**src/rtl/piso_pkg.sv**
```systemverilog
// Shared types and constants for the parallel-in/serial-out transmitter.
package piso_pkg;

  typedef enum logic {
    IDLE  = 1'b0,
    SHIFT = 1'b1
  } state_t;

  localparam logic IDLE_LVL = 1'b1;

  // Bit-counter width: max(1, clog2(n)).
  function automatic int cnt_w(input int n);
    return (n <= 2) ? 1 : $clog2(n);
  endfunction

endpackage

```
**src/rtl/piso_cnt.sv**
```systemverilog
// Loadable down-counter that saturates at zero; clear beats load beats decrement.
module piso_cnt #(
  parameter int W = 3
) (
  input  logic         clk,
  input  logic         rst,
  input  logic         clr,
  input  logic         ld,
  input  logic         dec,
  input  logic [W-1:0] ld_val,
  output logic [W-1:0] cnt,
  output logic         zero
);

  assign zero = (cnt == '0);

  // NOTE: sequential state is always assigned with <= so every flop samples
  // the pre-edge values of its neighbours, independent of block ordering.
  always_ff @(posedge clk or negedge rst) begin
    if (!rst)             cnt <= '0;
    else if (clr)         cnt <= '0;
    else if (ld)          cnt <= ld_val;
    else if (dec && !zero) cnt <= cnt - 1'b1;
  end

endmodule

```
**src/rtl/piso_tx.sv**
```systemverilog
// Parallel-in/serial-out transmitter: loads an N-bit word and shifts it out one
// bit per cycle, allowing a new load on the last-bit cycle for gapless streams.
module piso_tx
  import piso_pkg::*;
#(
  parameter int N         = 8,
  parameter int MSB_FIRST = 1
) (
  input  logic         clk,
  input  logic         rst,
  input  logic         pst,
  input  logic         en,
  input  logic [N-1:0] d,
  output logic         rdy,
  output logic         sout,
  output logic         sval,
  output logic         done
);

  localparam int CW = cnt_w(N);

  state_t        state, state_nxt;
  logic [N-1:0]  sr;
  logic [CW-1:0] cnt;
  logic          zero;
  logic          last;
  logic          can_load;
  logic          load;
  logic          head;

  assign last     = (state == SHIFT) && (cnt == '0);
  assign can_load = (state == IDLE) || last;
  assign load     = en && can_load && !pst;
  assign head     = (MSB_FIRST != 0) ? sr[N-1] : sr[0];

  piso_cnt #(.W(CW)) u_cnt (
    .clk    (clk),
    .rst    (rst),
    .clr    (pst),
    .ld     (load),
    .dec    ((state == SHIFT) && !zero),
    .ld_val (CW'(N - 1)),
    .cnt    (cnt),
    .zero   (zero)
  );

  always_ff @(posedge clk or negedge rst) begin
    if (!rst) state <= IDLE;
    else      state <= state_nxt;
  end

  // NOTE: every always_comb output gets a default before any branch; a path
  // that leaves a signal unassigned would otherwise infer a latch.
  always_comb begin
    state_nxt = state;
    if (pst) begin
      state_nxt = IDLE;
    end else begin
      case (state)
        IDLE:    if (load) state_nxt = SHIFT;
        SHIFT:   if (last) state_nxt = load ? SHIFT : IDLE;
        default: state_nxt = IDLE;
      endcase
    end
  end

  // Outputs depend only on registered state, so en and d never reach a pin
  // combinationally.
  always_comb begin
    rdy  = 1'b1;
    sval = 1'b0;
    sout = IDLE_LVL;
    done = 1'b0;
    if (state == SHIFT) begin
      rdy  = last;
      sval = 1'b1;
      sout = head;
      done = last;
    end
  end

  // Zero fill on shift is harmless: the vacated bits are never presented.
  always_ff @(posedge clk or negedge rst) begin
    if (!rst)                 sr <= '0;
    else if (pst)             sr <= '1;
    else if (load)            sr <= d;
    else if (state == SHIFT)  sr <= (MSB_FIRST != 0) ? (sr << 1) : (sr >> 1);
  end

endmodule

```
**config.mk**
```make
export PLATFORM = asap7
export DESIGN_NAME = piso_tx
export DESIGN_NICKNAME = d
export VERILOG_FILES = /design/src/rtl/piso_pkg.sv /design/src/rtl/piso_cnt.sv /design/src/rtl/piso_tx.sv
export SDC_FILE = /design/constraint.sdc
export NUM_CORES = 1
export LEC_CHECK = 0
export BUFFER_PORTS_ARGS = -buffer_cell BUFx2_ASAP7_75t_R
export CAP_MARGIN = 30
export CORE_MARGIN = 1
export CORE_UTILIZATION = 50
export CORNER = TC
export CTS_CLUSTER_DIAMETER = 5
export DETAILED_ROUTE_END_ITERATION = 8
export PLACE_DENSITY = 0.74
export SLEW_MARGIN = 15
export SYNTH_ARGS = -nofsm -noshare
export SYNTH_HDL_FRONTEND = slang
export SYNTH_SLANG_ARGS = --single-unit
```
**constraint.sdc**
```tcl
# times in ps, capacitances in fF
create_clock -name clk -period 580 [get_ports clk]
set_clock_uncertainty 15 [all_clocks]
set_input_delay 58 -clock clk [delete_from_list [all_inputs] [get_ports clk]]
set_output_delay 58 -clock clk [all_outputs]
set_load 2 [all_outputs]
```
# After elaboration in Yosys (flattened, before gate mapping)
# Cells that the tools add are included.
# totals
ff_bits,12
elab_cells,30
# classes
addsub,1
mux,14
bitwise,1
reduce_logical,11
# op_table
cell,count
8-bit 2-to-1 mux,3
3-bit 2-to-1 mux,3
1-bit 2-to-1 mux,7
3-bit nonzero test,2
1-bit logical AND,5
3-bit zero test,1
3-bit by 1-bit subtractor with 3-bit output (second input constant),1
1-bit zero test,2
1-bit one-hot mux with 2 select lines,1
1-bit logical OR,1
1-bit inverter,1

# Longest topological paths before layout
# Gate-level depths: netlist of the first run.
# logic_depth
depth_word,9
ltp_mapped,5
mapped_depth_nobuf,3

# Cells and area by module
# A second synthesis of the first run with hierarchy kept.
# hier_totals
hier_cells,76
area_unflattened_um2,11.372
# by_module_without_submodules
module,instances,cells_each,area_each_um2
piso_tx,1,52,8.500
piso_cnt,1,24,2.872

# Worst setup path after synthesis of the first run
# OpenSTA, ideal clock, no wires.
# synth_path
path_type,reg2out
from,reg state
to,out done
arrival_time_ps,156.0
required_time_ps,507.0
setup_slack_ps,351.0
path_stages_with_launch,4
cell_sequence,DFFASRHQNx1 > INVx1 > BUFx3 > AND3x1
# synth_via
elab_chain_len,2
# synth_lines
element,line_no,text
"start, declared",piso_tx.sv:22,"state_t state, state_nxt;"
"start signal, assigned",piso_tx.sv:49,else state <= state_nxt;
1-bit logical AND,piso_tx.sv:31,assign last = (state == SHIFT) && (cnt == '0);
1-bit 2-to-1 mux (*),piso_tx.sv:74,if (state == SHIFT) begin
"end, declared",piso_tx.sv:17,output logic done
# Mark *: on every way between the ends. The rest lies on a longest branch, timed or not.

# Worst setup path in the final report of the first run
# Same ends and word-level chain as after synthesis.

==> results.sh, run 1 <==
export IMPL_fp_dieH_um=6.69
export IMPL_drv_cap=0
export IMPL_start_util_pct=51.5
export IMPL_post_dp_hpwl_um=138
export IMPL_row_count=17
export IMPL_syn_inst=68
export IMPL_fin_crit_sh_pct=53.2
export IMPL_r2r_setup_slack_ps=343
export IMPL_fillers=122
export IMPL_num_io_pins=16
export IMPL_cp_data_arrival_time_ps=236
export IMPL_clk_pin_slew_ps=21
export IMPL_slew_viol_final=0
export IMPL_tns_ps=0
export IMPL_reg2reg_to="sr[1]$_DFFE_PN0P_"
export IMPL_cts_sinks=12
export IMPL_power_density_nw_per_um2=3940
export IMPL_end_kind="primary output"
export IMPL_first_pass_iters=2
export IMPL_die_w_um=6.69
export IMPL_setup_violations_final=0
export IMPL_area_growth_pct=19.3
export IMPL_ff2ff_path_depth=3
export IMPL_grt_first_pass_wirelength_um=301
export IMPL_peakVddDrop_mv=1.45
export IMPL_io_buffers=15
export IMPL_fin_crit_ps=309
export IMPL_grt_max_degree=18
export IMPL_fmax_mhz=3240
export IMPL_fin_nets=106
export IMPL_final_layout_size_suffix_gt1_share_pct=38.0
export IMPL_synth_seq_cells=12
export IMPL_drt_total_wl_um=182
export IMPL_post_cts_setup_buffers=0
export IMPL_detail_route_wl_per_cell_um=1.44
export IMPL_gp_congestion=0.482
export IMPL_n_antenna_cell=0
export IMPL_postCtsHoldBufs=0
export IMPL_reg2reg_from="state$_DFF_PN0_"
export IMPL_post_cts_resize_count=0
export IMPL_die_area_um2=44.7
export IMPL_avgSynthCellArea_um2=0.161
export IMPL_cp_required_ps=507
export IMPL_ant_nets=0
export IMPL_worstSetupPathType="flip-flop to primary output"
export IMPL_vias=783
export IMPL_critPathLaunchType="flip-flop"
export IMPL_clkLatencyLatePin_ps=40
export IMPL_drt_iter0_drc=13
export IMPL_power_leakage_nw=7.52
export IMPL_coreArea_um2=21.3
export IMPL_cts_root_buf="BUFx2"
export IMPL_seq_area_frac_synth_pct=41.4
export IMPL_overflow=0
export IMPL_tightestPinTransition_ps=85.6
export IMPL_drc=0
export IMPL_grtUsageTotal_pct=5.53
export IMPL_yosys_warnings=1
export IMPL_rsz0062_at_grt="false"
export IMPL_clockBufferDepth=2
export IMPL_crit_fanout=12
export IMPL_outcome="finished, final reports clean"
export IMPL_grt_pass1_vias=706
export IMPL_hold_viol=0
export IMPL_ctsHtreeMaxLevel=1
export IMPL_relSlewSlack_pct=73.3
export IMPL_via_per_inst=6.21
export IMPL_yosysUniqueCellTypes=22
export IMPL_min_path_type="input pin to asynchronous set/reset pin"
export IMPL_syn_area_um2=11.0
export IMPL_tritoncts="done"
export IMPL_finalPower_w=0.0000516
export IMPL_cts_made_buffers=3
[sequential cells by signal (all words and copies together) (netlist names)]
name	count
sr	8
u_cnt.cnt	3
state	1
[layer usage]
metal	GRT usage [%]	vias to the layer above	wire length (um)	share of wire [%]
M7	0	-	0	0
M4	2.14	13	18	9.9
M6	0	0	0	0
M3	9.37	55	84	46
M1	-	289	-	-
M5	2.39	0	7	3.8
M2	13.6	426	71	39
[cells in the final DEF, fill, tap and decap left out]
| master | n |
|---|---|
| BUFx2 | 19 |
| DFFASRHQNx1 | 12 |
| TIEHIx1 | 12 |
| INVx1 | 9 |
| OA211x2 | 9 |
| AOI221x1 | 8 |
| AND4x1 | 6 |
| AND3x1 | 4 |
| NAND2x1 | 2 |
| XOR2x2 | 2 |
| AND2x2 | 1 |
| AO31x2 | 1 |
| INVx3 | 1 |
| AOI21x1 | 1 |
| NAND3x1 | 1 |
| INVx2 | 1 |
| AOI211x1 | 1 |
| AND4x2 | 1 |
| OR3x1 | 1 |
[critical path: stages, from the launching register on]
cell,delay (ps)
DFFASRHQNx1,79
INVx1,54
AND3x1,39
BUFx2,22
[per-stage QoR]
stage | std cells | area (um^2) | hold WS (ps) | worst slack, ps | util [%]
finish | 126 | 13.1 | 15.0 | 271 | 61.4
global route | 126 | 13.1 | 15.5 | 265 | 61.4
CTS | 125 | 13.0 | 0.0641 | 272 | 61.1
detailed placement | 122 | 12.8 | 48.4 | 320 | 60.1
global placement | 122 | 12.8 | 47.9 | 326 | 60.1
floorplan | 79 | 11.5 | 21.8 | 351 | -
[worst max path at each step]
stage                          from   end  depth (start not counted)
finish              state$_DFF_PN0_  done                          3
global route        state$_DFF_PN0_  done                          3
CTS                 state$_DFF_PN0_  done                          3
detailed placement  state$_DFF_PN0_  done                          3
global placement    state$_DFF_PN0_  done                          3
floorplan           state$_DFF_PN0_  done                          3
[cell usage after synthesis, drive strengths merged]
cell	instances	share of area (%)
AO31	1	2.1
XOR2	2	2.9
DFFASRHQN	12	41
AOI221	8	15
NAND3	1	1.5
BUF	6	6.8
OR3	1	0.80
INV	11	4.8
AOI211	1	1.6
TIEHI	1	0.40
AND3	4	3.2
AND2	1	0.80
AND4	7	6.6
AOI21	1	1.1
NAND2	2	1.6
OA211	9	9.6
[area by class of cell]
type | instances | area, um^2 | area share (%)
Multi-Input combinational cell | 38 | 5.12 | 39.1
Clock buffer | 3 | 0.219 | 1.67
Sequential cell | 12 | 4.55 | 34.7
Tap cell | 34 | 0.991 | 7.57
Inverter | 11 | 0.525 | 4.01
Timing Repair Buffer | 16 | 1.17 | 8.91
Tie cell | 12 | 0.525 | 4.01
[cells by family (layout without fill, tap and decap cells)]
kind of cell | count (synthesis) | count (layout) | share of synthesized area (%)
xor gates and xnor gates | 2 | 2 | 2.92
AOI/OAI and AO/OA | 20 | 20 | 29.2
other | 1 | 12 | 0.398
and+or+nand+nor | 16 | 16 | 14.5
buffers and inverters | 17 | 30 | 11.6
DFF | 12 | 12 | 41.4
[power breakdown]
group / internal (W) / switching (W)
sequential: 0.0000231 / 0.00000223
clock: 0.00000534 / 0.00000750
combinational: 0.00000598 / 0.00000741
total: 0.0000344 / 0.0000171
No activity file was read; power rests on OpenSTA's default activity.
==> inputs of run 2 (changes only) <==
--- a/config.mk
+++ b/config.mk
@@ -8,11 +8,11 @@
 export BUFFER_PORTS_ARGS = -buffer_cell BUFx2_ASAP7_75t_R
 export CAP_MARGIN = 30
 export CORE_MARGIN = 1
-export CORE_UTILIZATION = 50
+export CORE_UTILIZATION = 49
 export CORNER = TC
 export CTS_CLUSTER_DIAMETER = 5
 export DETAILED_ROUTE_END_ITERATION = 8
-export PLACE_DENSITY = 0.74
+export PLACE_DENSITY = 0.76
 export SLEW_MARGIN = 15
 export SYNTH_ARGS = -nofsm -noshare
 export SYNTH_HDL_FRONTEND = slang
==> constraint.sdc (replaced) <==
# times in ps, capacitances in fF
create_clock -name clk -period 275 [get_ports clk]
set_clock_uncertainty 15 [all_clocks]
set_input_delay 27.5 -clock clk [delete_from_list [all_inputs] [get_ports clk]]
set_output_delay 27.5 -clock clk [all_outputs]
set_load 2 [all_outputs]
==> run 2 against run 1 <==
Combinational power grew 120%. Final cell count up 2.4%. Hold slack lost 13 ps. Highest routed layer unchanged.
==> results.sh, run 2 (synthesized netlist as in run 1, its figures left out) <==
export IMPL_die_area_um2=45.3
export IMPL_vias=809
export IMPL_tightestPinTransition_ps=75.9
export IMPL_first_pass_iters=2
export IMPL_clockBufferDepth=2
export IMPL_power_density_nw_per_um2=9140
export IMPL_final_layout_size_suffix_gt1_share_pct=41.1
export IMPL_place_area_um2=12.8
export IMPL_grt_max_degree=18
export IMPL_drv_cap=0
export IMPL_worstSetupPathType="flip-flop to primary output"
export IMPL_end_kind="primary output"
export IMPL_min_path_type="input pin to asynchronous set/reset pin"
export IMPL_outcome="finished, final reports clean"
export IMPL_fp_dieH_um=6.73
export IMPL_crit_fanout=12
export IMPL_tns_ps=0
export IMPL_rsz0062_at_grt="false"
export IMPL_critical_path_cell_chain="INVx2 -> AND3x1 -> BUFx2"
export IMPL_critical_path_slowest_cell="DFFASRHQNx1"
export IMPL_finalPower_w=0.000123
export IMPL_cp_data_arrival_time_ps=214
export IMPL_die_w_um=6.73
export IMPL_finish_utilization_pct=62.3
export IMPL_detail_route_wl_per_cell_um=1.47
export IMPL_gp_congestion=0.470
export IMPL_layout_common_cells="21 x BUFx2, 12 x DFFASRHQNx1, 12 x TIEHIx1, 9 x OA211x2"
export IMPL_layout_commonest_cell="BUFx2"
export IMPL_n_antenna_cell=0
export IMPL_post_dp_hpwl_um=136
export IMPL_row_count=17
export IMPL_overflow=0
export IMPL_drc=0
export IMPL_cp_required_ps=233
export IMPL_hold_viol=0
export IMPL_fin_crit_ps=256
export IMPL_post_cts_setup_buffers=0
export IMPL_clk_pin_slew_ps=24
export IMPL_tritoncts="done"
export IMPL_fillers=110
export IMPL_setup_violations_final=0
export IMPL_io_buffers=15
export IMPL_ant_nets=0
export IMPL_slew_viol_final=0
export IMPL_relSlewSlack_pct=76.3
export IMPL_fmax_mhz=3910
export IMPL_cts_sinks=12
export IMPL_fin_crit_sh_pct=93.1
export IMPL_ctsHtreeMaxLevel=1
export IMPL_drt_total_wl_um=189
export IMPL_cts_root_buf="BUFx2"
export IMPL_fin_nets=108
export IMPL_start_util_pct=50.9
export IMPL_clkLatencyLatePin_ps=40
export IMPL_largest_reg_flops=8
export IMPL_via_per_inst=6.27
export IMPL_power_leakage_nw=7.92
export IMPL_final_area_um2=13.4
export IMPL_area_growth_pct=22.3
export IMPL_drt_iter0_drc=29
export IMPL_slowest_delay_ps=81
export IMPL_largest_register="sr"
export IMPL_peakVddDrop_mv=3.44
export IMPL_num_io_pins=16
export IMPL_critPathLaunchType="flip-flop"
export IMPL_largestRegisters="sr (8), u_cnt.cnt (3), state (1)"
export IMPL_cts_made_buffers=3
export IMPL_grt_first_pass_wirelength_um=310
export IMPL_grt_pass1_vias=755
export IMPL_grtUsageTotal_pct=5.42
export IMPL_coreArea_um2=21.6
==> run 2: worst paths after layout <==
kind,start,end,slack [ps],cells after the start
max reg2reg,state$_DFF_PN0_,sr[2]$_DFFE_PN0P_,40,3
min,rst,sr[2]$_DFFE_PN0P_,2,3
min in group clk,pst,state$_DFF_PN0_,2,3
max in group asynchronous,rst,sr[7]$_DFFE_PN0P_,224,3
min reg2reg,sr[7]$_DFFE_PN0P_,sr[7]$_DFFE_PN0P_,47,1
max,state$_DFF_PN0_,done,19,3
==> run 2: area by class of cell <==
cell class / count / area, um^2 / share of cell area (%)
Clock buffer: 4 / 0.394 / 2.93
Tap cell: 34 / 0.991 / 7.38
Timing Repair Buffer: 18 / 1.31 / 9.77
Tie cell: 12 / 0.525 / 3.91
Multi-Input combinational cell: 38 / 5.12 / 38.1
Sequential cell: 12 / 4.55 / 33.9
Inverter: 11 / 0.539 / 4.02
==> run 2: repair_timing <==
action,CTS,global route
resized for setup,1,0
hold buffers,3,0
hold endpoints to repair,15,0
setup endpoints to repair,1,0
==> run 2: where the power goes <==
group          internal [W]  switching (W)  leakage, nW   total, W
Sequential        0.0000487     0.00000477         2.26  0.0000534
Combinational     0.0000130      0.0000159         5.22  0.0000289
Clock             0.0000233      0.0000171        0.443  0.0000404
Total             0.0000849      0.0000377         7.92   0.000123
==> run 2: routing by layer <==
layer | up-vias | wire length [um] | track usage (%)
M1 | 294 | - | -
M2 | 444 | 68 | 12.5
M3 | 60 | 93 | 10.6
M4 | 11 | 22 | 1.85
M5 | 0 | 5 | 1.49
M6 | 0 | 0 | 0
M7 | - | 0 | 0
==> run 2: per-stage QoR <==
step	worst slack, ps	cells	hold slack, ps
2_1_floorplan	66.8	79	-8.66
3_3_place_gp	47.9	122	17.9
3_5_place_dp	44.1	122	18.0
4_1_cts	18.1	129	1.88
5_1_grt	10.7	129	2.32
6_report	19.0	129	1.82
==> run 2: critical path, delay by kind of cell (launching register included) <==
family,cells,cell delay (ps)
buffers and inverters,2,59
flip-flops,1,81
AND/OR/NAND/NOR,1,32
==> inputs of run 3 (changes only) <==
--- a/config.mk
+++ b/config.mk
@@ -7,12 +7,12 @@
 export LEC_CHECK = 0
 export BUFFER_PORTS_ARGS = -buffer_cell BUFx2_ASAP7_75t_R
 export CAP_MARGIN = 30
+export CORE_ASPECT_RATIO = 1.5
 export CORE_MARGIN = 1
-export CORE_UTILIZATION = 49
+export CORE_UTILIZATION = 25
 export CORNER = TC
 export CTS_CLUSTER_DIAMETER = 5
 export DETAILED_ROUTE_END_ITERATION = 8
-export PLACE_DENSITY = 0.76
 export SLEW_MARGIN = 15
 export SYNTH_ARGS = -nofsm -noshare
 export SYNTH_HDL_FRONTEND = slang
==> run 3 against run 2 <==
First-iteration DRC count grew 24%. Die area grew 65%. Utilization shrank 28 points. Design area grew 6.4%. Largest cell class unchanged. Highest routed layer unchanged.
==> results.sh, run 3 (synthesized netlist as in run 1, its figures left out) <==
export IMPL_tightestPinTransition_ps=72.7
export IMPL_grt_max_degree=18
export IMPL_drt_iter0_drc=36
export IMPL_outcome="finished, final reports clean"
export IMPL_cp_data_arrival_time_ps=216
export IMPL_grtUsageTotal_pct=3.66
export IMPL_worstHoldPathCells=3
export IMPL_multi_input_area_um2=5.12
export IMPL_clockBufferDepth=2
export IMPL_power_density_nw_per_um2=8680
export IMPL_rsz0062_at_grt="false"
export IMPL_m3_usage_pct=7.28
export IMPL_overflow=0
export IMPL_critical_path_slowest_cell="DFFASRHQNx1"
export IMPL_post_dp_hpwl_um=160
export IMPL_fillers=231
export IMPL_slew_viol_final=0
export IMPL_relSlewSlack_pct=77.3
export IMPL_tritoncts="done"
export IMPL_final_layout_size_suffix_gt1_share_pct=42.3
export IMPL_gp_congestion=0.504
export IMPL_busiest_layer="M3"
export IMPL_dp_cells=147
export IMPL_fin_crit_ps=258
export IMPL_largest_register="sr"
export IMPL_drt_total_wl_um=217
export IMPL_largestRegisters="sr (8), u_cnt.cnt (3), state (1)"
export IMPL_power_leakage_nw=8.11
export IMPL_final_cells=155
export IMPL_grt_first_pass_wirelength_um=352
export IMPL_cts_made_buffers=3
export IMPL_critical_path_cell_chain="INVx2 -> AND3x1 -> BUFx2"
export IMPL_r2r_setup_slack_ps=39
export IMPL_first_pass_iters=3
export IMPL_vias=773
export IMPL_area_growth_pct=30.1
export IMPL_layout_common_cells="22 x BUFx2, 12 x DFFASRHQNx1, 12 x TIEHIx1, 9 x OA211x2"
export IMPL_ant_nets=0
export IMPL_setup_violations_final=0
export IMPL_use_m4_pct=1.29
export IMPL_cp_required_ps=233
export IMPL_finalWorstSetupSlack_ps=17.0
export IMPL_layout_commonest_cell="BUFx2"
export IMPL_hold_path_endpoint="state$_DFF_PN0_"
export IMPL_reg2reg_from="state$_DFF_PN0_"
export IMPL_via_per_inst=4.99
export IMPL_final_seq_area_um2=4.55
export IMPL_end_kind="primary output"
export IMPL_clk_pin_slew_ps=23
export IMPL_crit_fanout=12
export IMPL_coreArea_um2=41.9
export IMPL_detail_route_wl_per_cell_um=1.40
export IMPL_cts_sinks=12
export IMPL_min_path_type="input pin to flip-flop"
export IMPL_largest_reg_flops=8
export IMPL_row_count=29
export IMPL_fp_dieH_um=10.1
export IMPL_critPathLaunchType="flip-flop"
export IMPL_pre_cts_slack_ps=43.9
export IMPL_ctsHtreeMaxLevel=1
export IMPL_holdCritStartpoint="pst"
export IMPL_die_area_um2=75.0
export IMPL_grt_m2_usage_pct=7.18
export IMPL_fmax_mhz=3880
export IMPL_drv_cap=0
export IMPL_start_util_pct=26.2
export IMPL_fin_crit_sh_pct=93.8
export IMPL_clkLatencyLatePin_ps=41
export IMPL_hold_viol=0
export IMPL_num_io_pins=16
export IMPL_reg2reg_to="sr[1]$_DFFE_PN0P_"
export IMPL_ff2ff_path_depth=3
export IMPL_worstSetupPathType="flip-flop to primary output"
export IMPL_tns_ps=0
export IMPL_n_antenna_cell=0
export IMPL_grt_pass1_vias=794
export IMPL_io_buffers=15
export IMPL_die_w_um=7.41
export IMPL_slowest_delay_ps=82
export IMPL_fin_nets=110
export IMPL_drc=0
export IMPL_peakVddDrop_mv=2.36
export IMPL_cts_root_buf="BUFx2"
[run 3: changes by cell type in the layout (fill, tap and decap cells not counted)]
cell and change:
BUFx2 +1, BUFx3 +1
[run 3: cell type report]
| cell class | instances | area share (%) |
|---|---|---|
| well taps | 58 | 11.8 |
| inverters | 11 | 3.78 |
| repair buffers | 20 | 10.3 |
| tie cells | 12 | 3.67 |
| clock buffers | 4 | 2.76 |
| flip-flops and latches | 12 | 31.8 |
| multi-input cells | 38 | 35.8 |
[run 3: per-stage QoR]
step | utilization (%) | area [um^2] | total power, W | hold WS [ps]
after detailed placement | 32.5 | 13.6 | 0.0000836 | 18.2
after floorplan | - | 11.5 | 0.0000788 | -8.66
after global placement | 32.5 | 13.6 | 0.0000834 | 17.9
after CTS | 34.1 | 14.3 | 0.000124 | 2.20
after global routing | 34.1 | 14.3 | 0.000129 | 2.19
final | 34.1 | 14.3 | 0.000124 | 2.19
[run 3: worst max-delay path, delay by kind of cell, from the launching register on]
family / cells / cell delay, ps
and+or+nand+nor: 1 / 32
DFF: 1 / 82
buffers and inverters: 2 / 59
[run 3: layer usage]
| layer | vias to the layer above | wire length (um) |
|---|---|---|
| M1 | 298 | - |
| M4 | 11 | 9 |
| M3 | 21 | 111 |
| M7 | - | 0 |
| M6 | 0 | 0 |
| M5 | 0 | 13 |
| M2 | 443 | 84 |
[run 3: where the power goes]
part / internal (W) / switching, W
combinational: 0.0000137 / 0.0000165
sequential: 0.0000487 / 0.00000436
clock: 0.0000233 / 0.0000175
[run 3: worst max-delay path by stage]
stage | from | end | slack [ps] | cells after the start
final | state$_DFF_PN0_ | done | 17 | 3
after global routing | state$_DFF_PN0_ | done | 10 | 3
after CTS | state$_DFF_PN0_ | done | 18 | 3
after detailed placement | state$_DFF_PN0_ | sr[4]$_DFFE_PN0P_ | 44 | 3
after global placement | state$_DFF_PN0_ | sr[2]$_DFFE_PN0P_ | 47 | 3
after floorplan | state$_DFF_PN0_ | sr[2]$_DFFE_PN0P_ | 67 | 4
[run 3: repair_timing]
item                                   CTS  global route
setup endpoints to repair                1             0
hold buffers                             4             0
setup buffers                            0             0
gates resized for setup                  1             0
endpoints found under the hold margin   15             0
